[config.mk]
export PLATFORM = ihp-sg13g2
export DESIGN_NAME = wb_pipelined_cmd_bridge
export DESIGN_NICKNAME = d
export VERILOG_FILES = /design/src/rtl/wb_bridge_pkg.sv /design/src/rtl/wb_bridge_txn_fifo.sv /design/src/rtl/wb_pipelined_cmd_bridge.sv
export SDC_FILE = /design/constraint.sdc
export NUM_CORES = 1
export LEC_CHECK = 0
export ABC_AREA = 1
export BUFFER_PORTS_ARGS = -buffer_cell sg13g2_buf_2
export CORE_MARGIN = 22
export CORE_UTILIZATION = 56
export DETAILED_ROUTE_END_ITERATION = 12
export PLACE_DENSITY = 0.8
export SLEW_MARGIN = 5
export SYNTH_ARGS = -nofsm -noshare
export SYNTH_HDL_FRONTEND = slang
export SYNTH_HIERARCHICAL = 1
export SYNTH_SLANG_ARGS = --single-unit
[constraint.sdc]
create_clock -name clk -period 1.7 [get_ports clk]
set_input_delay 0.255 -clock clk [delete_from_list [all_inputs] [get_ports clk]]
set_output_delay 0.255 -clock clk [all_outputs]
set_load 0.005 [all_outputs]
[src/rtl/wb_bridge_pkg.sv]
// Shared opcodes, response codes and FSM states for the WB command bridge.
package wb_bridge_pkg;

  localparam int OP_W  = 2;
  localparam int RSP_W = 2;

  typedef enum logic [OP_W-1:0] {
    OP_SETADDR = 2'b00,
    OP_WRITE   = 2'b01,
    OP_READ    = 2'b10,
    OP_SETSEL  = 2'b11
  } op_e;

  typedef enum logic [RSP_W-1:0] {
    RSP_OK  = 2'b00,
    RSP_RD  = 2'b01,
    RSP_WR  = 2'b10,
    RSP_ERR = 2'b11
  } rsp_e;

  typedef enum logic [1:0] {
    IDLE  = 2'd0,
    BUS   = 2'd1,
    ABORT = 2'd2
  } state_e;

endpackage

[src/rtl/wb_bridge_txn_fifo.sv]
// In-flight transaction FIFO ({we,addr}) with same-cycle push/pop and flush.
module wb_bridge_txn_fifo #(
  parameter int W     = 11,
  parameter int DEPTH = 4,
  localparam int PW   = $clog2(DEPTH),
  localparam int CW   = $clog2(DEPTH) + 1
) (
  input  logic          clk,
  input  logic          reset,
  input  logic          push_i,
  input  logic [W-1:0]  din_i,
  input  logic          pop_i,
  input  logic          flush_i,
  output logic [W-1:0]  dout_o,
  output logic          full_o,
  output logic          empty_o,
  output logic [CW-1:0] count_o
);

  logic [W-1:0]  mem_q [DEPTH];
  logic [PW-1:0] wr_q, rd_q;
  logic [CW-1:0] cnt_q;
  logic          push, pop;

  assign full_o  = (cnt_q == CW'(DEPTH));
  assign empty_o = (cnt_q == '0);
  assign count_o = cnt_q;
  assign dout_o  = mem_q[rd_q];
  assign pop     = pop_i && !empty_o;
  assign push    = push_i && (!full_o || pop);

  always_ff @(posedge clk) begin
    if (push) mem_q[wr_q] <= din_i;
  end

  always_ff @(posedge clk) begin
    if (reset || flush_i) begin
      wr_q  <= '0;
      rd_q  <= '0;
      cnt_q <= '0;
    end else begin
      if (push) wr_q <= wr_q + 1'b1;
      if (pop)  rd_q <= rd_q + 1'b1;
      cnt_q <= cnt_q + CW'(push) - CW'(pop);
    end
  end

endmodule

[src/rtl/wb_pipelined_cmd_bridge.sv]
// Host command to pipelined Wishbone master bridge, DEPTH outstanding.
// Optional ack watchdog: define WB_BRIDGE_TIMEOUT_EN.
module wb_pipelined_cmd_bridge
  import wb_bridge_pkg::*;
#(
  parameter int DW    = 32,
  parameter int AW    = 10,
  parameter int DEPTH = 4,
  parameter int TMO   = 255,
  localparam int SW   = DW / 8
) (
  input  logic          clk,
  input  logic          reset,
  input  logic          cmd_stb,
  input  logic [DW+1:0] cmd_word,
  output logic          cmd_busy,
  output logic          rsp_stb,
  output logic [DW+1:0] rsp_word,
  output logic          wb_cyc,
  output logic          wb_stb,
  output logic          wb_we,
  output logic [AW-1:0] wb_addr,
  output logic [DW-1:0] wb_data_output,
  output logic [SW-1:0] wb_sel,
  input  logic          wb_ack,
  input  logic          wb_stall,
  input  logic          wb_err,
  input  logic [DW-1:0] wb_data
);

  localparam int CW = $clog2(DEPTH) + 1;

  state_e        state_q, state_d;
  logic [AW-1:0] addr_q, addr_d;
  logic          inc_q, inc_d;
  logic [SW-1:0] sel_q, sel_d;
  logic          cyc_q, cyc_d, stb_q, stb_d, we_q, we_d;
  logic [AW-1:0] waddr_q, waddr_d;
  logic [DW-1:0] wdat_q, wdat_d;
  logic [SW-1:0] wsel_q, wsel_d;
  logic          rsp_stb_q, rsp_stb_d;
  logic [DW+1:0] rsp_word_q, rsp_word_d;

  op_e           op;
  logic [DW-1:0] pl;
  logic          is_bus, in_bus, issue, abort, tmo_hit;
  logic          ack_ok, acc, push, pop;
  logic [AW:0]   f_dout;
  logic          f_full, f_empty;
  logic [CW-1:0] f_cnt, cnt_nx;
  logic [AW-1:0] oldest;
  logic [DW-1:0] ab_data;

  assign op     = op_e'(cmd_word[DW+1:DW]);
  assign pl     = cmd_word[DW-1:0];
  assign is_bus = (op == OP_WRITE) || (op == OP_READ);
  assign in_bus = (state_q == BUS);
  assign issue  = stb_q && !wb_stall;
  assign abort  = in_bus && (wb_err || tmo_hit);
  assign ack_ok = in_bus && wb_ack && !f_empty && !abort;
  assign push   = issue && !abort;
  assign pop    = ack_ok;
  assign cnt_nx = f_cnt + CW'(push) - CW'(pop);
  assign oldest = f_empty ? waddr_q : f_dout[AW-1:0];

  // Pending strobe counts toward DEPTH; cfg ops wait out an ack response.
  assign cmd_busy = (state_q == ABORT)
                  || (stb_q && wb_stall)
                  || f_full
                  || (stb_q && f_cnt == CW'(DEPTH - 1))
                  || abort
                  || (!is_bus && ack_ok);
  assign acc = cmd_stb && !cmd_busy;

`ifdef WB_BRIDGE_TIMEOUT_EN
  localparam int TW = $clog2(TMO + 1);
  logic [TW-1:0] tmo_q, tmo_d;
  logic          tmo_run;

  assign tmo_run = in_bus && (f_cnt != '0) && !issue && !wb_ack;
  assign tmo_hit = tmo_run && (tmo_q == TW'(TMO - 1));

  always_comb begin
    tmo_d = '0;
    if (tmo_run) tmo_d = tmo_q + 1'b1;
  end

  always_ff @(posedge clk) begin
    if (reset) tmo_q <= '0;
    else       tmo_q <= tmo_d;
  end
`else
  assign tmo_hit = 1'b0;
`endif

  wb_bridge_txn_fifo #(
    .W     (AW + 1),
    .DEPTH (DEPTH)
  ) u_fifo (
    .clk     (clk),
    .reset   (reset),
    .push_i  (push),
    .din_i   ({we_q, waddr_q}),
    .pop_i   (pop),
    .flush_i (abort),
    .dout_o  (f_dout),
    .full_o  (f_full),
    .empty_o (f_empty),
    .count_o (f_cnt)
  );

  always_comb begin
    ab_data = DW'(oldest);
    if (tmo_hit) ab_data[DW-1] = 1'b1;
  end

  always_comb begin
    state_d    = state_q;
    addr_d     = addr_q;
    inc_d      = inc_q;
    sel_d      = sel_q;
    stb_d      = stb_q;
    we_d       = we_q;
    waddr_d    = waddr_q;
    wdat_d     = wdat_q;
    wsel_d     = wsel_q;
    rsp_stb_d  = 1'b0;
    rsp_word_d = rsp_word_q;

    if (issue) stb_d = 1'b0;

    if (acc) begin
      unique case (op)
        OP_SETADDR: begin
          addr_d     = pl[AW-1:0];
          inc_d      = pl[AW];
          rsp_stb_d  = 1'b1;
          rsp_word_d = {RSP_OK, DW'(pl[AW-1:0])};
        end
        OP_SETSEL: begin
          sel_d      = pl[SW-1:0];
          rsp_stb_d  = 1'b1;
          rsp_word_d = {RSP_OK, DW'(pl[SW-1:0])};
        end
        OP_WRITE, OP_READ: begin
          stb_d   = 1'b1;
          we_d    = (op == OP_WRITE);
          waddr_d = addr_q;
          wdat_d  = pl;
          wsel_d  = sel_q;
          if (inc_q) addr_d = addr_q + 1'b1;
        end
      endcase
    end

    if (ack_ok) begin
      rsp_stb_d  = 1'b1;
      rsp_word_d = f_dout[AW] ? {RSP_WR, DW'(f_dout[AW-1:0])}
                              : {RSP_RD, wb_data};
    end

    unique case (state_q)
      IDLE: if (acc && is_bus) state_d = BUS;
      BUS: begin
        if (abort) begin
          state_d    = ABORT;
          stb_d      = 1'b0;
          rsp_stb_d  = 1'b1;
          rsp_word_d = {RSP_ERR, ab_data};
        end else if (cnt_nx == '0 && !stb_d) begin
          state_d = IDLE;
        end
      end
      ABORT: state_d = IDLE;
      default: state_d = IDLE;
    endcase

    cyc_d = (state_d == BUS);
  end

  always_ff @(posedge clk) begin
    if (reset) begin
      state_q    <= IDLE;
      addr_q     <= '0;
      inc_q      <= 1'b0;
      sel_q      <= '0;
      cyc_q      <= 1'b0;
      stb_q      <= 1'b0;
      we_q       <= 1'b0;
      waddr_q    <= '0;
      wdat_q     <= '0;
      wsel_q     <= '0;
      rsp_stb_q  <= 1'b0;
      rsp_word_q <= '0;
    end else begin
      state_q    <= state_d;
      addr_q     <= addr_d;
      inc_q      <= inc_d;
      sel_q      <= sel_d;
      cyc_q      <= cyc_d;
      stb_q      <= stb_d;
      we_q       <= we_d;
      waddr_q    <= waddr_d;
      wdat_q     <= wdat_d;
      wsel_q     <= wsel_d;
      rsp_stb_q  <= rsp_stb_d;
      rsp_word_q <= rsp_word_d;
    end
  end

  assign wb_cyc         = cyc_q;
  assign wb_stb         = stb_q;
  assign wb_we          = we_q;
  assign wb_addr        = waddr_q;
  assign wb_data_output = wdat_q;
  assign wb_sel         = wsel_q;
  assign rsp_stb        = rsp_stb_q;
  assign rsp_word       = rsp_word_q;

endmodule
[ihp-sg13g2_excerpts/config.mk]
# Excerpt of ihp-sg13g2/config.mk
# The design's config.mk overrides what is set with ?=.
export DONT_USE_CELLS += \
sg13g2_lgcp_1 \
sg13g2_sighold \
sg13g2_slgcp_1 \
sg13g2_dfrbp_2
export IO_PLACER_V ?= Metal2
export IO_PLACER_H ?= Metal3
export CORE_MARGIN ?= 17.5
export PLACE_DENSITY ?= 0.65
export MIN_ROUTING_LAYER    ?= Metal2
export MAX_ROUTING_LAYER    ?= Metal5
[ihp-sg13g2_excerpts/tech.lef]
# Excerpt of ihp-sg13g2/lef/sg13g2_tech.lef
LAYER Metal1
  TYPE ROUTING ;
  DIRECTION HORIZONTAL ;
  PITCH 0.42 ;
  WIDTH 0.16 ;
END Metal1
LAYER Metal2
  TYPE ROUTING ;
  DIRECTION VERTICAL ;
  PITCH 0.48 ;
  WIDTH 0.20 ;
END Metal2
LAYER Metal3
  TYPE ROUTING ;
  DIRECTION HORIZONTAL ;
  PITCH 0.42 ;
  WIDTH 0.20 ;
END Metal3
LAYER Metal4
  TYPE ROUTING ;
  DIRECTION VERTICAL ;
  PITCH 0.48 ;
  WIDTH 0.20 ;
END Metal4
LAYER Metal5
  TYPE ROUTING ;
  DIRECTION HORIZONTAL ;
  PITCH 0.42 ;
  WIDTH 0.20 ;
END Metal5
# Excerpt of ihp-sg13g2/lef/sg13g2_stdcell.lef
SITE CoreSite
  CLASS CORE ;
  SIZE 0.48 BY 3.78 ;
END CoreSite
[ihp-sg13g2_excerpts/setRC.tcl]
# Excerpt of ihp-sg13g2/setRC.tcl
# Resistance in kohm and capacitance in pF, per um of wire. Final timing uses extracted values instead.
set_layer_rc -layer Metal2 -resistance 2.53519E-03 -capacitance 1.69121E-04
set_layer_rc -layer Metal3 -resistance 1.54329E-03 -capacitance 1.82832E-04
set_layer_rc -layer Metal4 -resistance 6.31424E-04 -capacitance 1.66454E-04
set_layer_rc -layer Metal5 -resistance 6.84051E-04 -capacitance 8.57431E-05
set_wire_rc -signal -resistance 2.07259E-03 -capacitance 1.73072E-04
set_wire_rc -clock -resistance 2.48603E-03 -capacitance 1.44812E-04
[ihp-sg13g2_excerpts/cells.lib]
/* Parts of the Liberty data used for synthesis and timing (excerpt, values as in the source).
   Cells: for some kinds of gate, the type with the most total area after synthesis of the first
   run. It also covers part of the worst setup path after synthesis of the first run. Some of that
   path's arcs have their delay table, in full. The other tables are samples, cut to their first
   index points. Other cells, attributes and tables are omitted. */
/* ihp-sg13g2/lib/sg13g2_stdcell_typ_1p20V_25C.lib */
library (sg13g2_stdcell_typ_1p20V_25C) {
  delay_model : table_lookup;
  capacitive_load_unit (1,pf);
  leakage_power_unit : "1pW";
  time_unit : "1ns";
  voltage_unit : "1V";
  input_threshold_pct_fall : 50;
  input_threshold_pct_rise : 50;
  nom_temperature : 25;
  nom_voltage : 1.2;
  output_threshold_pct_fall : 50;
  output_threshold_pct_rise : 50;
  slew_lower_threshold_pct_fall : 20;
  slew_lower_threshold_pct_rise : 20;
  slew_upper_threshold_pct_fall : 80;
  slew_upper_threshold_pct_rise : 80;
  operating_conditions (sg13g2_stdcell_typ_1p20V_25C) {
    process : 1;
    temperature : 25;
    voltage : 1.2;
  }
  power_lut_template (POWER_7x7ds1) {
    variable_1 : input_transition_time;
    variable_2 : total_output_net_capacitance;
  }
  lu_table_template (TIMING_DELAY_7x7ds1) {
    variable_1 : input_net_transition;
    variable_2 : total_output_net_capacitance;
  }
  power_lut_template (passive_POWER_7x1ds1) {
    variable_1 : input_transition_time;
  }
  cell (sg13g2_a21oi_1) {
    area : 9.072;
    cell_leakage_power : 114.477;
    pin (Y) {
      direction : "output";
      function : "!((A1*A2)+B1)";
    }
    pin (A1) {
      direction : "input";
      capacitance : 0.00301392;
    }
    pin (A2) {
      direction : "input";
      capacitance : 0.00304949;
    }
    pin (B1) {
      direction : "input";
      capacitance : 0.00287829;
    }
  }
  cell (sg13g2_dfrbpq_1) {
    area : 48.9888;
    cell_leakage_power : 510.516;
    pin (Q) {
      direction : "output";
      function : "IQ";
    }
    pin (CLK) {
      direction : "input";
      capacitance : 0.00276968;
      internal_power () {
        rise_power (passive_POWER_7x1ds1) {
          index_1 ("0.0186, 0.0966");
          values ( \
            "0.0110468, 0.0106605" \
          );
        }
      }
    }
    pin (D) {
      direction : "input";
      capacitance : 0.00141962;
    }
    pin (RESET_B) {
      direction : "input";
      capacitance : 0.00508666;
    }
    ff (IQ,IQN) {
      clear : "RESET_B'";
      clocked_on : "CLK";
      next_state : "D";
    }
  }
  cell (sg13g2_inv_1) {
    area : 5.4432;
    cell_leakage_power : 63.0032;
    pin (Y) {
      direction : "output";
      function : "!(A)";
    }
    pin (A) {
      direction : "input";
      capacitance : 0.00286745;
    }
  }
  cell (sg13g2_inv_2) {
    area : 7.2576;
    pin (Y) {
      direction : "output";
      function : "!(A)";
      timing () {
        related_pin : "A";
        timing_sense : negative_unate;
        timing_type : combinational;
        cell_rise (TIMING_DELAY_7x7ds1) {
          index_1 ("0.0186, 0.0966, 0.174, 0.3294, 0.6408, 1.263, 2.5074");
          index_2 ("0.001, 0.0468, 0.078, 0.1296, 0.216, 0.36, 0.6");
          values ( \
            "0.0178818, 0.0843021, 0.127549, 0.198992, 0.318416, 0.517816, 0.849262", \
            "0.0336635, 0.126716, 0.171697, 0.243441, 0.362913, 0.562381, 0.893961", \
            "0.0413265, 0.160105, 0.210484, 0.285225, 0.40538, 0.604393, 0.936297", \
            "0.0504743, 0.212087, 0.275556, 0.362528, 0.490817, 0.692684, 1.02415", \
            "0.0607632, 0.287058, 0.372857, 0.486796, 0.641531, 0.862875, 1.20346", \
            "0.0707555, 0.383972, 0.507, 0.661913, 0.86813, 1.14253, 1.5285", \
            "0.0768273, 0.504002, 0.678295, 0.903117, 1.18919, 1.56176, 2.05379" \
          );
        }
      }
    }
    pin (A) {
      direction : "input";
      capacitance : 0.00567488;
    }
  }
  cell (sg13g2_nand2_1) {
    area : 7.2576;
    cell_leakage_power : 81.2456;
    pin (Y) {
      direction : "output";
      function : "!(A*B)";
    }
    pin (A) {
      direction : "input";
      capacitance : 0.00288593;
    }
    pin (B) {
      direction : "input";
      capacitance : 0.00297812;
    }
  }
  cell (sg13g2_nand2_2) {
    area : 10.8864;
    pin (Y) {
      direction : "output";
      function : "!(A*B)";
      timing () {
        related_pin : "B";
        timing_sense : negative_unate;
        timing_type : combinational;
        cell_rise (TIMING_DELAY_7x7ds1) {
          index_1 ("0.0186, 0.0966, 0.174, 0.3294, 0.6408, 1.263, 2.5074");
          index_2 ("0.001, 0.0468, 0.078, 0.1296, 0.216, 0.36, 0.6");
          values ( \
            "0.0246127, 0.0903247, 0.133784, 0.205462, 0.325464, 0.525477, 0.858124", \
            "0.0487727, 0.133504, 0.17829, 0.250165, 0.370137, 0.570481, 0.902809", \
            "0.0611994, 0.168046, 0.21761, 0.292105, 0.412426, 0.612261, 0.945095", \
            "0.0776601, 0.22231, 0.28416, 0.370306, 0.49817, 0.700453, 1.03333", \
            "0.0970966, 0.301209, 0.384331, 0.496352, 0.649772, 0.871069, 1.21215", \
            "0.117837, 0.402762, 0.52099, 0.672913, 0.87744, 1.15228, 1.53852", \
            "0.135257, 0.528177, 0.697817, 0.918504, 1.20165, 1.57283, 2.06489" \
          );
        }
      }
    }
    pin (A) {
      direction : "input";
      capacitance : 0.00559162;
    }
    pin (B) {
      direction : "input";
      capacitance : 0.00571313;
    }
  }
  cell (sg13g2_nor2_1) {
    area : 7.2576;
    pin (Y) {
      direction : "output";
      function : "!(A+B)";
      timing () {
        related_pin : "A";
        timing_sense : negative_unate;
        timing_type : combinational;
        cell_fall (TIMING_DELAY_7x7ds1) {
          index_1 ("0.0186, 0.0966, 0.174, 0.3294, 0.6408, 1.263, 2.5074");
          index_2 ("0.001, 0.0234, 0.039, 0.0648, 0.108, 0.18, 0.3");
          values ( \
            "0.025147, 0.0766595, 0.111257, 0.168277, 0.263659, 0.422567, 0.687349", \
            "0.0514367, 0.123247, 0.160424, 0.218452, 0.313842, 0.472716, 0.7375", \
            "0.0665129, 0.158645, 0.202051, 0.265063, 0.362905, 0.521918, 0.786488", \
            "0.0866908, 0.21205, 0.267323, 0.343777, 0.45335, 0.618683, 0.883989", \
            "0.113926, 0.290583, 0.365769, 0.466, 0.602317, 0.793894, 1.07699", \
            "0.148626, 0.400171, 0.507214, 0.64446, 0.829718, 1.07396, 1.41199", \
            "0.191444, 0.541828, 0.697173, 0.897456, 1.15292, 1.49153, 1.93182" \
          );
        }
      }
    }
    pin (A) {
      direction : "input";
      capacitance : 0.00304068;
    }
    pin (B) {
      direction : "input";
      capacitance : 0.00291906;
    }
  }
  cell (sg13g2_o21ai_1) {
    area : 9.072;
    cell_leakage_power : 126.64;
    pin (Y) {
      direction : "output";
      function : "!((A1+A2)*B1)";
      internal_power () {
        related_pin : "B1";
        rise_power (POWER_7x7ds1) {
          index_1 ("0.0186, 0.0966");
          index_2 ("0.001, 0.0234, 0.039");
          values ( \
            "0.00172614, 0.00224959, 0.00224182", \
            "0.00156982, 0.00200902, 0.00204874" \
          );
        }
      }
    }
    pin (A1) {
      direction : "input";
      capacitance : 0.00337155;
    }
    pin (A2) {
      direction : "input";
      capacitance : 0.0033406;
    }
    pin (B1) {
      direction : "input";
      capacitance : 0.00320963;
    }
  }
}
Use of the excerpt's cells after synthesis of the first run
{"cell": "dfrbpq_1", "n": 153, "area_um2": 7495.3}
{"cell": "o21ai_1", "n": 124, "area_um2": 1124.9}
{"cell": "a21oi_1", "n": 117, "area_um2": 1061.4}
{"cell": "nand2_1", "n": 122, "area_um2": 885.4}
{"cell": "nand2_2", "n": 45, "area_um2": 489.9}
{"cell": "inv_1", "n": 83, "area_um2": 451.8}
{"cell": "nor2_1", "n": 26, "area_um2": 188.7}
{"cell": "inv_2", "n": 3, "area_um2": 21.8}
{"cell": "other types (25)", "n": 179, "area_um2": 2164.0}
{"cell": "total", "n": 852, "area_um2": 13883.3}

Cell delays on the worst setup path before layout of the first run
Ideal clock, no wire load.
{"block": "synth_launch", "kind": "register -> register", "launch_clock_arrival_ns": 0.0000}
{"cell": "dfrbpq_1", "pins": "CLK->Q", "edges": "rise->rise", "in_slew_ns": 0.0000, "fanout": 6, "output_load_pF": 0.0235, "cell_delay_ns": 0.2126, "out_arrival_ns": 0.2126}
{"cell": "nor2_1", "pins": "A->Y", "edges": "rise->fall", "in_slew_ns": 0.1034, "fanout": 1, "output_load_pF": 0.0055, "cell_delay_ns": 0.0675, "out_arrival_ns": 0.2802}
{"cell": "nand2_2", "pins": "A->Y", "edges": "fall->rise", "in_slew_ns": 0.0439, "fanout": 2, "output_load_pF": 0.0058, "cell_delay_ns": 0.0343, "out_arrival_ns": 0.3144}
{"cell": "inv_1", "pins": "A->Y", "edges": "rise->fall", "in_slew_ns": 0.0275, "fanout": 4, "output_load_pF": 0.0102, "cell_delay_ns": 0.0447, "out_arrival_ns": 0.3592}
{"cell": "nor2b_1", "pins": "A->Y", "edges": "fall->rise", "in_slew_ns": 0.0385, "fanout": 3, "output_load_pF": 0.0122, "cell_delay_ns": 0.1089, "out_arrival_ns": 0.4681}
{"cell": "nand2_2", "pins": "B->Y", "edges": "rise->fall", "in_slew_ns": 0.1198, "fanout": 8, "output_load_pF": 0.0282, "cell_delay_ns": 0.1317, "out_arrival_ns": 0.5998}
{"cell": "inv_2", "pins": "A->Y", "edges": "fall->rise", "in_slew_ns": 0.1089, "fanout": 8, "output_load_pF": 0.0269, "cell_delay_ns": 0.0898, "out_arrival_ns": 0.6896}
{"cell": "inv_1", "pins": "A->Y", "edges": "rise->fall", "in_slew_ns": 0.0751, "fanout": 3, "output_load_pF": 0.0114, "cell_delay_ns": 0.0672, "out_arrival_ns": 0.7568}
{"cell": "nand2_2", "pins": "B->Y", "edges": "fall->rise", "in_slew_ns": 0.0508, "fanout": 1, "output_load_pF": 0.0057, "cell_delay_ns": 0.0421, "out_arrival_ns": 0.7989}
{"cell": "nand2_2", "pins": "A->Y", "edges": "rise->fall", "in_slew_ns": 0.0311, "fanout": 5, "output_load_pF": 0.0222, "cell_delay_ns": 0.0793, "out_arrival_ns": 0.8782}
{"cell": "inv_2", "pins": "A->Y", "edges": "fall->rise", "in_slew_ns": 0.0780, "fanout": 3, "output_load_pF": 0.0088, "cell_delay_ns": 0.0447, "out_arrival_ns": 0.9229}
{"cell": "nand3_1", "pins": "A->Y", "edges": "rise->fall", "in_slew_ns": 0.0362, "fanout": 1, "output_load_pF": 0.0084, "cell_delay_ns": 0.0957, "out_arrival_ns": 1.0186}
{"cell": "buf_8", "pins": "A->X", "edges": "fall->fall", "in_slew_ns": 0.0971, "fanout": 4, "output_load_pF": 0.0309, "cell_delay_ns": 0.1111, "out_arrival_ns": 1.1297}
{"cell": "buf_8", "pins": "A->X", "edges": "fall->fall", "in_slew_ns": 0.0296, "fanout": 10, "output_load_pF": 0.0315, "cell_delay_ns": 0.0791, "out_arrival_ns": 1.2087}
{"cell": "o21ai_1", "pins": "A2->Y", "edges": "fall->rise", "in_slew_ns": 0.0277, "fanout": 1, "output_load_pF": 0.0014, "cell_delay_ns": 0.0648, "out_arrival_ns": 1.2736}
{"block": "synth_path_end", "t_arrival_ns": 1.2736, "t_required_ns": 1.5732, "setup_slack_ns": 0.2997}

==> results of run 1 <==
through the flow:
| step | utilization, % | setup slack, ps | cell area, µm² | power (mW) |
|---|---|---|---|---|
| after floorplan | - | 300 | 15000 | 5.63 |
| after global placement | 67.1 | 144 | 16300 | 5.86 |
| after detailed placement | 67.1 | 75.5 | 16300 | 5.89 |
| after CTS | 73.4 | 101 | 17900 | 9.92 |
| after global routing | 73.7 | 21.7 | 17900 | 10.2 |
| final | 73.7 | 173 | 17900 | 9.90 |
tightest hold or removal path, cell delays in order:
cell     delay (ps)
buf_2            60
inv_1            30
a21oi_1          50
power breakdown:
group | internal (mW) | switching (mW) | total, mW
clock | 2.80 | 1.23 | 4.03
sequential | 5.13 | 0.0832 | 5.21
combinational | 0.264 | 0.388 | 0.652
flip-flops by register name, indices dropped and copies added, names as in the netlist, named ones only:
name,cells
inc_q,1
rsp_stb,1
wb_addr,10
wb_stb,1
u_fifo/mem_q,44
state_q,2
rsp_word,34
u_fifo/wr_q,2
addr_q,10
wb_sel,4
u_fifo/rd_q,2
u_fifo/count_o,3
wb_we,1
sel_q,4
wb_data_output,32
synthesized netlist by cell type (all sizes together):
cell / n
a21o: 7
a21oi: 138
a221oi: 2
a22oi: 14
and2: 2
and3: 1
buf: 53
dfrbpq: 153
inv: 88
nand2: 167
nand2b: 13
nand3: 19
nand3b: 2
nand4: 2
nor2: 34
nor2b: 13
nor3: 15
o21ai: 124
tiehi: 2
xnor2: 2
xor2: 1
worst max path at each step:
stage / endpoint / depth (start not counted) / start
global placement: addr_q[9]$_SDFFE_PP0P_ / 13 / cmd_word[32]
global route: wb_data_output[7]$_SDFFE_PP0P_ / 12 / u_fifo/count_o[1]$_SDFF_PP0_
CTS: addr_q[9]$_SDFFE_PP0P_ / 14 / u_fifo/count_o[1]$_SDFF_PP0_
detailed placement: addr_q[9]$_SDFFE_PP0P_ / 13 / cmd_word[32]
floorplan: u_fifo/mem_q[2][1]$_DFFE_PP_ / 14 / u_fifo/count_o[0]$_SDFF_PP0_
finish: wb_data_output[7]$_SDFFE_PP0P_ / 11 / u_fifo/count_o[0]$_SDFF_PP0_
timing repair:
action	4_1_cts	5_1_grt
setup buffers	0	4
gates resized for setup	0	9
setup endpoints to repair	0	42
cell families (layout without fill, tap and decap cells):
| family | count (synthesis) | count (layout) | synth area share, % |
|---|---|---|---|
| other | 2 | 153 | 0.105 |
| AO/OA/AOI/OAI | 285 | 285 | 19.9 |
| AND/OR/NAND/NOR | 268 | 268 | 16.6 |
| flip-flops | 153 | 153 | 54.0 |
| buffers and inverters | 141 | 385 | 9.11 |
| XOR/XNOR | 3 | 3 | 0.314 |
per-layer routing:
| layer | share of wire (%) | global-route usage, % | wire length (µm) | up-vias |
|---|---|---|---|---|
| Metal5 | 0 | 0 | 0 | - |
| Metal4 | 3.7 | 0.346 | 1100 | 0 |
| Metal1 | - | - | - | 3573 |
| Metal3 | 41 | 14.7 | 12100 | 160 |
| Metal2 | 55 | 25.3 | 16100 | 2946 |
final cells by class:
class	count	area [µm²]	share of cell area, %
Tie cell	153	1110	6.19
Clock inverter	7	38.1	0.213
Timing Repair Buffer	241	2170	12.1
Inverter	88	495	2.76
Multi-Input combinational cell	556	5110	28.5
Clock buffer	49	1500	8.39
Sequential cell	153	7500	41.8
==> out/qor.yml, run 1 <==
outcome: "finished, violations left"
violations: "max-fanout violations"
r2r_setup_slack_ps: 170
critPathMaxStageDelay_ps: 180
yosysSeqAreaShare_pct: 54.0
worstPathArrival_ps: 1770
die_h_um: 201
num_tap_cells: 0
slew_violations: 0
port_buffers: 156
grt_use_total_pct: 9.77
avgSynthCellArea_um2: 16.3
crit_buf_inv: 3
grt_overflow: 0
cts_max_level: 5
p_leak_nw: 512
path_class: "flip-flop to flip-flop"
worstSkewPairLatency_ps: 370
yosysTopAreaCellShare_pct: 54.0
dp.cells: 1187
cts-buffers-inserted: 49
hold_viol: 0
max_cap_violations: 0
area_growth_pct: 29.1
yosysWarnings: 4
skew_ps: 4.83
row_count: 41
ir_worst_vdd_mv: 12.3
grt_pass1_wl_um: 44500
num_vias: 6679
synth_top_cell_by_area: "dfrbpq_1"
cts.sinks: 153
wire_per_inst_um: 23.5
grt_max_degree: 17
hold-path-endpoint: "wb_data_output[13]$_SDFFE_PP0P_"
fill_cells: 1146
dp_hpwl_um: 23300
fmax_mhz: 655
hp-start: "cmd_word[13]"
min_path_type: "input port to flip-flop"
fin_nets: 1314
r2r_cells: 11
crit_chain: "buf_1, nor3_2, a21oi_1, nand2_1, nor2_2, nand3_1, nor2_2, buf_4, buf_2, o21ai_1, a21oi_1"
core_area_um2: 24300
finalCriticalPeriod_ps: 1530
clockBufferDepth: 3
slew_headroom_pct: 90.5
antenna_found_initial: 0
cts_tree: "done"
crit_required_ps: 1940
antenna_cells: 0
tightest_slew_ps: 239
finalCritPeriodShare_pct: 89.8
fin_tns_setup_ps: 0
layout_commonest_cell: "buf_2"
setup-violations-final: 0
stdcell_count: 1247
ys_ff_latch: 153
via_per_inst: 5.36
ys_types: 33
die_width_um: 201
mostFrequentLayoutCells: "buf_2 (177), dfrbpq_1 (153), tiehi (153)"
remaining_drc_errors: 0
finalWirelength_um: 29300
ioPinCount: 157
crit_path_end_kind: "flip-flop"
worstSetupStartpointType: "flip-flop"
r2r_start: "u_fifo/count_o[0]$_SDFF_PP0_"
synth_area_um2: 13900
synthCells: 852
ant_nets: 0
critical-path-slowest-cell: "dfrbpq_1"
whs_path_depth: 3
start_util_pct: 57.1
yosys-top-cells-area: "dfrbpq_1 (54%), o21ai_1 (8.1%), a21oi_1 (7.6%)"
hold_ws_ps: 45.9
dieArea_um2: 40600
drv_fanout: 1
dr.first_iter.drc_count: 333
clk_pin_slew_ps: 30
cts-root-buf: "buf_8"
cellPowerDensity_nw_per_um2: 552
rsz0062_at_grt: "no"
grt_pass1_vias: 6755
drive_gt1_share_pct: 25.6
dr.pass1.iters: 4
path_delay_family: "simple AND/OR/NAND/NOR gates"
place.gp.congestion: 0.553
reg2reg_to: "wb_data_output[7]$_SDFFE_PP0P_"
cp_max_fo: 8
cts_hold_buf: 0
(Power assumes the default switching activity.)
==> run 2: changes to the inputs <==
--- a/config.mk
+++ b/config.mk
@@ -5,7 +5,6 @@
 export SDC_FILE = /design/constraint.sdc
 export NUM_CORES = 1
 export LEC_CHECK = 0
-export ABC_AREA = 1
 export BUFFER_PORTS_ARGS = -buffer_cell sg13g2_buf_2
 export CORE_MARGIN = 22
 export CORE_UTILIZATION = 56
==> run 2 against run 1 <==
Compared with the run above: the run still ends with max-fanout violations unresolved; global-route usage is essentially flat; utilization grew 0.38 points; cell area grew 0.52%; non-clock buffer count shrank 9; sequential cell count is the same; critical path depth shrank 5; critical path type unchanged; critical endpoint is now rsp_word[6]$_SDFF_PP0_; largest cell class unchanged.
==> out/qor.yml, run 2 <==
skew_ps: 6.05
clk_pin_slew_ps: 30
die_h_um: 201
hold-path-endpoint: "rsp_word[32]$_SDFF_PP0_"
core_area_um2: 24300
finalWirelength_um: 29900
cellPowerDensity_nw_per_um2: 536
grt_use_total_pct: 9.78
ir_worst_vdd_mv: 12.7
mostFrequentLayoutCells: "buf_2 (173), tiehi (153), dfrbpq_1 (152)"
setup-violations-final: 0
synth_comb_area_leader: "simple AND/OR/NAND/NOR gates"
num_tap_cells: 0
largest_reg_flops: 44
wl_metal3_um: 13000
reg2reg_to: "rsp_word[6]$_SDFF_PP0_"
worstPathArrival_ps: 1810
yosysTopAreaCellShare_pct: 54.2
grt_overflow: 0
place.gp.congestion: 0.496
synth_area_um2: 13800
tightest_slew_ps: 405
crit_required_ps: 1910
synth_mux_area_share_pct: 11.3
place_area_um2: 16400
dp_hpwl_um: 22700
ys_ff_latch: 153
layout_setup_ws_ps: 98.3
finalCriticalPeriod_ps: 1600
start_util_pct: 56.8
wl_metal2_um: 15800
yosysSeqAreaShare_pct: 54.2
dieArea_um2: 40400
netlist_top_cells_count: "dfrbpq_1 (153), nand2_1 (113), a21oi_1 (68)"
antenna_found_initial: 0
antenna_cells: 0
avgSynthCellArea_um2: 18.5
synth_xor_xnor_area_share_pct: 0.735
via_per_inst: 5.53
max_cap_violations: 0
synth_most_common_cell: "dfrbpq_1"
worstSkewPairLatency_ps: 370
dr.pass1.iters: 4
synth-simple-area-share_pct: 16.7
cts-root-buf: "buf_8"
largest_register: "u_fifo/mem_q"
ys.flop_type: "dfrbpq_1"
dr_wl_metal4_um: 1080
fin_tns_setup_ps: 0
port_buffers: 156
slew_headroom_pct: 83.8
hold_viol: 0
synth_compound_area_share_pct: 11.1
ant_nets: 0
drive_gt1_share_pct: 23.7
clockBufferDepth: 3
grt_pass1_vias: 6451
min_path_type: "input port to flip-flop"
ioPinCount: 157
slew_violations: 0
fin_nets: 1203
cts_max_level: 5
finalCritPeriodShare_pct: 94.2
path_class: "flip-flop to flip-flop"
crit_path_end_kind: "flip-flop"
yosys-top-cells-area: "dfrbpq_1 (54%), mux2_1 (8.1%), nand2_1 (5.9%)"
whs_path_depth: 2
layout_commonest_cell: "buf_2"
fmax_mhz: 624
area_growth_pct: 30.4
worstSetupStartpointType: "flip-flop"
hold_ws_ps: 45.5
grt_max_degree: 17
fin_area_um2: 18000
grt_pass1_wl_um: 44700
die_width_um: 201
remaining_drc_errors: 0
wire_per_inst_um: 26.3
ys_types: 39
r2r_cells: 6
r2r_setup_slack_ps: 100
row_count: 41
outcome: "finished, violations left"
cp_max_fo: 8
yosysWarnings: 4
cts-buffers-inserted: 49
num_vias: 6285
pre_cts_slack_ps: 5.29
violations: "max-fanout violations"
synthCells: 749
dr.first_iter.drc_count: 287
cts.sinks: 153
cts_tree: "done"
synth_top_cell_by_area: "dfrbpq_1"
p_leak_nw: 519
hp-start: "reset"
drv_fanout: 1
-- run 2: cell types whose count changed after synthesis, sizes merged, moves of 6 or more --
cell,before,now
nor3,15,24
a22oi,14,8
mux4,0,11
nand2b,13,20
nand2,167,123
o21ai,124,56
inv,88,40
and2,2,9
a21oi,138,79
mux2,0,63
nor4,0,6
-- run 2: power breakdown --
group	switching (mW)	internal, mW	total (mW)
logic	0.319	0.238	0.558
clock network	1.25	2.81	4.06
registers	0.0394	5.00	5.04
total	1.61	8.04	9.66
-- run 2: cells by family (layout without fill, tap and decap cells) --
group                  Yosys count  after routing
AND/OR/NAND/NOR                266            266
AO/OA/AOI/OAI                  155            155
flip-flops                     153            153
buffers and inverters           92            329
multiplexers                    74             74
XOR/XNOR                         7              7
other                            2            153
-- run 2: metal layers --
layer / vias to the layer above / share of wire [%] / global-route usage [%]
Metal1: 3319 / - / -
Metal2: 2815 / 53 / 24.6
Metal3: 147 / 43 / 15.4
Metal4: 4 / 3.6 / 0.157
Metal5: - / 0.11 / 0
-- run 2: final cells by class --
class	count	area (µm²)
Clock inverter	7	38.1
Tie cell	153	1110
Clock buffer	50	1510
Multi-Input combinational cell	502	5520
Timing Repair Buffer	232	2120
Inverter	40	220
Fill cell	1051	6300
Sequential cell	153	7500
-- run 2: timing repair --
action	CTS	global route
endpoints found under the setup margin	3	68
pin swaps	0	2
resized for setup	2	12
setup buffers	0	2
hold endpoints to repair	0	0
hold buffers	0	0
-- run 2: worst max-delay path, stage by stage (launching register included) --
cell and delay [ps]:
dfrbpq_1 280, mux4_1 440, buf_2 190, mux2_1 170, mux2_1 110, a21oi_1 80
a221oi_1 180
-- run 2: how the worst max path moves through the flow --
| stage | start | endpoint | slack [ps] | depth (start not counted) |
|---|---|---|---|---|
| after CTS | u_fifo/count_o[1]$_SDFF_PP0_ | wb_data_output[26]$_SDFFE_PP0P_ | 6 | 11 |
| after global routing | u_fifo/count_o[0]$_SDFF_PP0_ | rsp_word[2]$_SDFF_PP0_ | -9 | 9 |
| after detailed placement | u_fifo/count_o[1]$_SDFF_PP0_ | wb_data_output[26]$_SDFFE_PP0P_ | 5 | 11 |
| after global placement | u_fifo/count_o[1]$_SDFF_PP0_ | wb_data_output[25]$_SDFFE_PP0P_ | 90 | 11 |
| final | flip-flop | rsp_word[6]$_SDFF_PP0_ | 100 | 6 |
| after floorplan | u_fifo/count_o[1]$_SDFF_PP0_ | u_fifo/mem_q[0][10]$_DFFE_PP_ | 20 | 13 |
-- run 2: stage by stage --
stage | util [%] | power [mW] | cells
after floorplan | - | 5.41 | 900
after global placement | 67.5 | 5.60 | 1078
after detailed placement | 67.5 | 5.62 | 1078
after CTS | 73.9 | 9.66 | 1135
after global routing | 74.1 | 9.91 | 1137
final | 74.1 | 9.66 | 1137
==> run 3: changes to the inputs <==
--- a/config.mk
+++ b/config.mk
@@ -10,6 +10,7 @@
 export CORE_UTILIZATION = 56
 export DETAILED_ROUTE_END_ITERATION = 12
 export PLACE_DENSITY = 0.8
+export REMOVE_ABC_BUFFERS = 1
 export SLEW_MARGIN = 5
 export SYNTH_ARGS = -nofsm -noshare
 export SYNTH_HDL_FRONTEND = slang
==> run 3 against run 2 <==
Compared with the run above: the flow still finishes with violations (max-fanout violations); cell count up 0.88%; sequential cell count stayed put; first-iteration DRC count rose by 22%; critical path depth is 4 higher; clock power about the same; fmax shrank 1.9%; clock skew is 2.2 ps higher; die area unchanged; register-to-register slack lost 30 ps; utilization is essentially flat; critical endpoint unchanged.
==> out/qor.yml, run 3 (synthesis gave the netlist of run 2 again) <==
finalCriticalPeriod_ps: 1630
wl_metal2_um: 16600
dieArea_um2: 40400
crit_chain: "or3_2, inv_1, nor2b_2, nand3_1, buf_2, buf_1, nand4_1, buf_2, a21oi_1, a221oi_1"
cts_tree: "done"
critPathMostFrequentCell: "buf_2"
area_growth_pct: 30.3
dp_hpwl_um: 23700
r2r_setup_slack_ps: 70
remaining_drc_errors: 0
outcome: "finished, violations left"
drv_fanout: 1
ant_nets: 0
crit_path_end_kind: "flip-flop"
drive_gt1_share_pct: 22.8
worstSkewPairLatency_ps: 370
grt_pass1_wl_um: 45800
cellPowerDensity_nw_per_um2: 536
worstSetupStartpointType: "flip-flop"
fmax_mhz: 613
num_tap_cells: 0
die_h_um: 201
slew_violations: 0
cts_max_level: 5
critical-path-slowest-cell: "or3_2"
dr.first_iter.drc_count: 349
wire_per_inst_um: 26.8
worstPathArrival_ps: 1850
stdcell_count: 1147
cts-root-buf: "buf_8"
largest_reg_flops: 44
layout_commonest_cell: "buf_2"
core_area_um2: 24300
setup-violations-final: 0
finalWirelength_um: 30800
antenna_cells: 0
largest_register: "u_fifo/mem_q"
die_width_um: 201
fin_util_pct: 74.0
path_class: "flip-flop to flip-flop"
clockBufferDepth: 3
rsz0062_at_grt: "yes"
wl_metal3_um: 13300
ioPinCount: 157
cts_hold_buf: 0
clk_pin_slew_ps: 20
grt_pass1_vias: 6496
slew_headroom_pct: 86.9
grt_overflow: 0
row_count: 41
port_buffers: 156
dr.pass1.iters: 4
mostFrequentLayoutCells: "buf_2 (174), dfrbpq_1 (153), tiehi (153)"
layout_setup_ws_ps: 68.1
p_leak_nw: 520
max_cap_violations: 0
start_util_pct: 56.8
cts-buffers-inserted: 49
r2r_cells: 10
grt_max_degree: 17
grt_use_total_pct: 10.1
critPathMaxStageDelay_ps: 210
pre_cts_slack_ps: 69.6
tightest_slew_ps: 328
skew_ps: 8.20
dr_wl_metal4_um: 750
finalCritPeriodShare_pct: 96.0
hold_viol: 0
num_vias: 6356
crit_required_ps: 1920
violations: "max-fanout violations"
highest_layer: "Metal5"
dp.cells: 1090
fin_nets: 1214
cts.sinks: 153
ir_worst_vdd_mv: 20.3
min_path_type: "input port to flip-flop"
antenna_found_initial: 0
whs_path_depth: 3
via_per_inst: 5.54
place.gp.congestion: 0.540
cp_max_fo: 8
[run 3: per-stage QoR]
step           TNS (ps)  instance area (µm²)  hold WS [ps]  total power, mW
2_1_floorplan    -65590                14300           266             5.35
3_3_place_gp          0                16400           284             5.60
3_5_place_dp          0                16400           290             5.62
4_1_cts               0                18000          27.9             9.66
5_1_grt            -118                18000          21.6             9.90
6_report              0                18000          54.0             9.65
[run 3: worst max-delay path: cells and delay by family (launching register included)]
family                 cells  cell delay [ps]
flip-flops                 1              190
buffers and inverters      4              540
AND/OR/NAND/NOR            4              510
AO/OA/AOI/OAI              2              260
[run 3: cell type report]
class,instances,area (µm²)
Sequential cell,153,7500
Fill cell,1032,6310
Multi-Input combinational cell,502,5520
Timing Repair Buffer,243,2130
Clock buffer,49,1500
Tie cell,153,1110
Inverter,40,220
Clock inverter,7,38.1
[run 3: worst paths after layout]
| path | startpoint | to |
|---|---|---|
| setup / recovery | u_fifo/count_o[1]$_SDFF_PP0_ | rsp_word[6]$_SDFF_PP0_ |
| hold reg to reg | wb_data_output[27]$_SDFFE_PP0P_ | wb_data_output[27]$_SDFFE_PP0P_ |
| hold / removal | wb_data[22] | rsp_word[22]$_SDFF_PP0_ |
| setup reg to reg | u_fifo/count_o[1]$_SDFF_PP0_ | rsp_word[6]$_SDFF_PP0_ |
[run 3: layer usage]
metal   vias to the layer above  track usage [%]
Metal2                     2877             25.9
Metal1                     3344                -
Metal4                        2           0.0895
Metal3                      133             15.6
Metal5                        -                0
[run 3: report_power, final]
part	total [mW]	internal (mW)	switching, mW
sequential	5.04	5.00	0.0429
combinational	0.554	0.237	0.317
clock	4.05	2.80	1.25
total	9.65	8.04	1.61
[run 3: repair_timing]
item	in CTS	in global routing
setup buffers	0	1
endpoints found under the setup margin	1	45
resized for setup	1	7
pin swaps	0	3
gates cloned	0	0
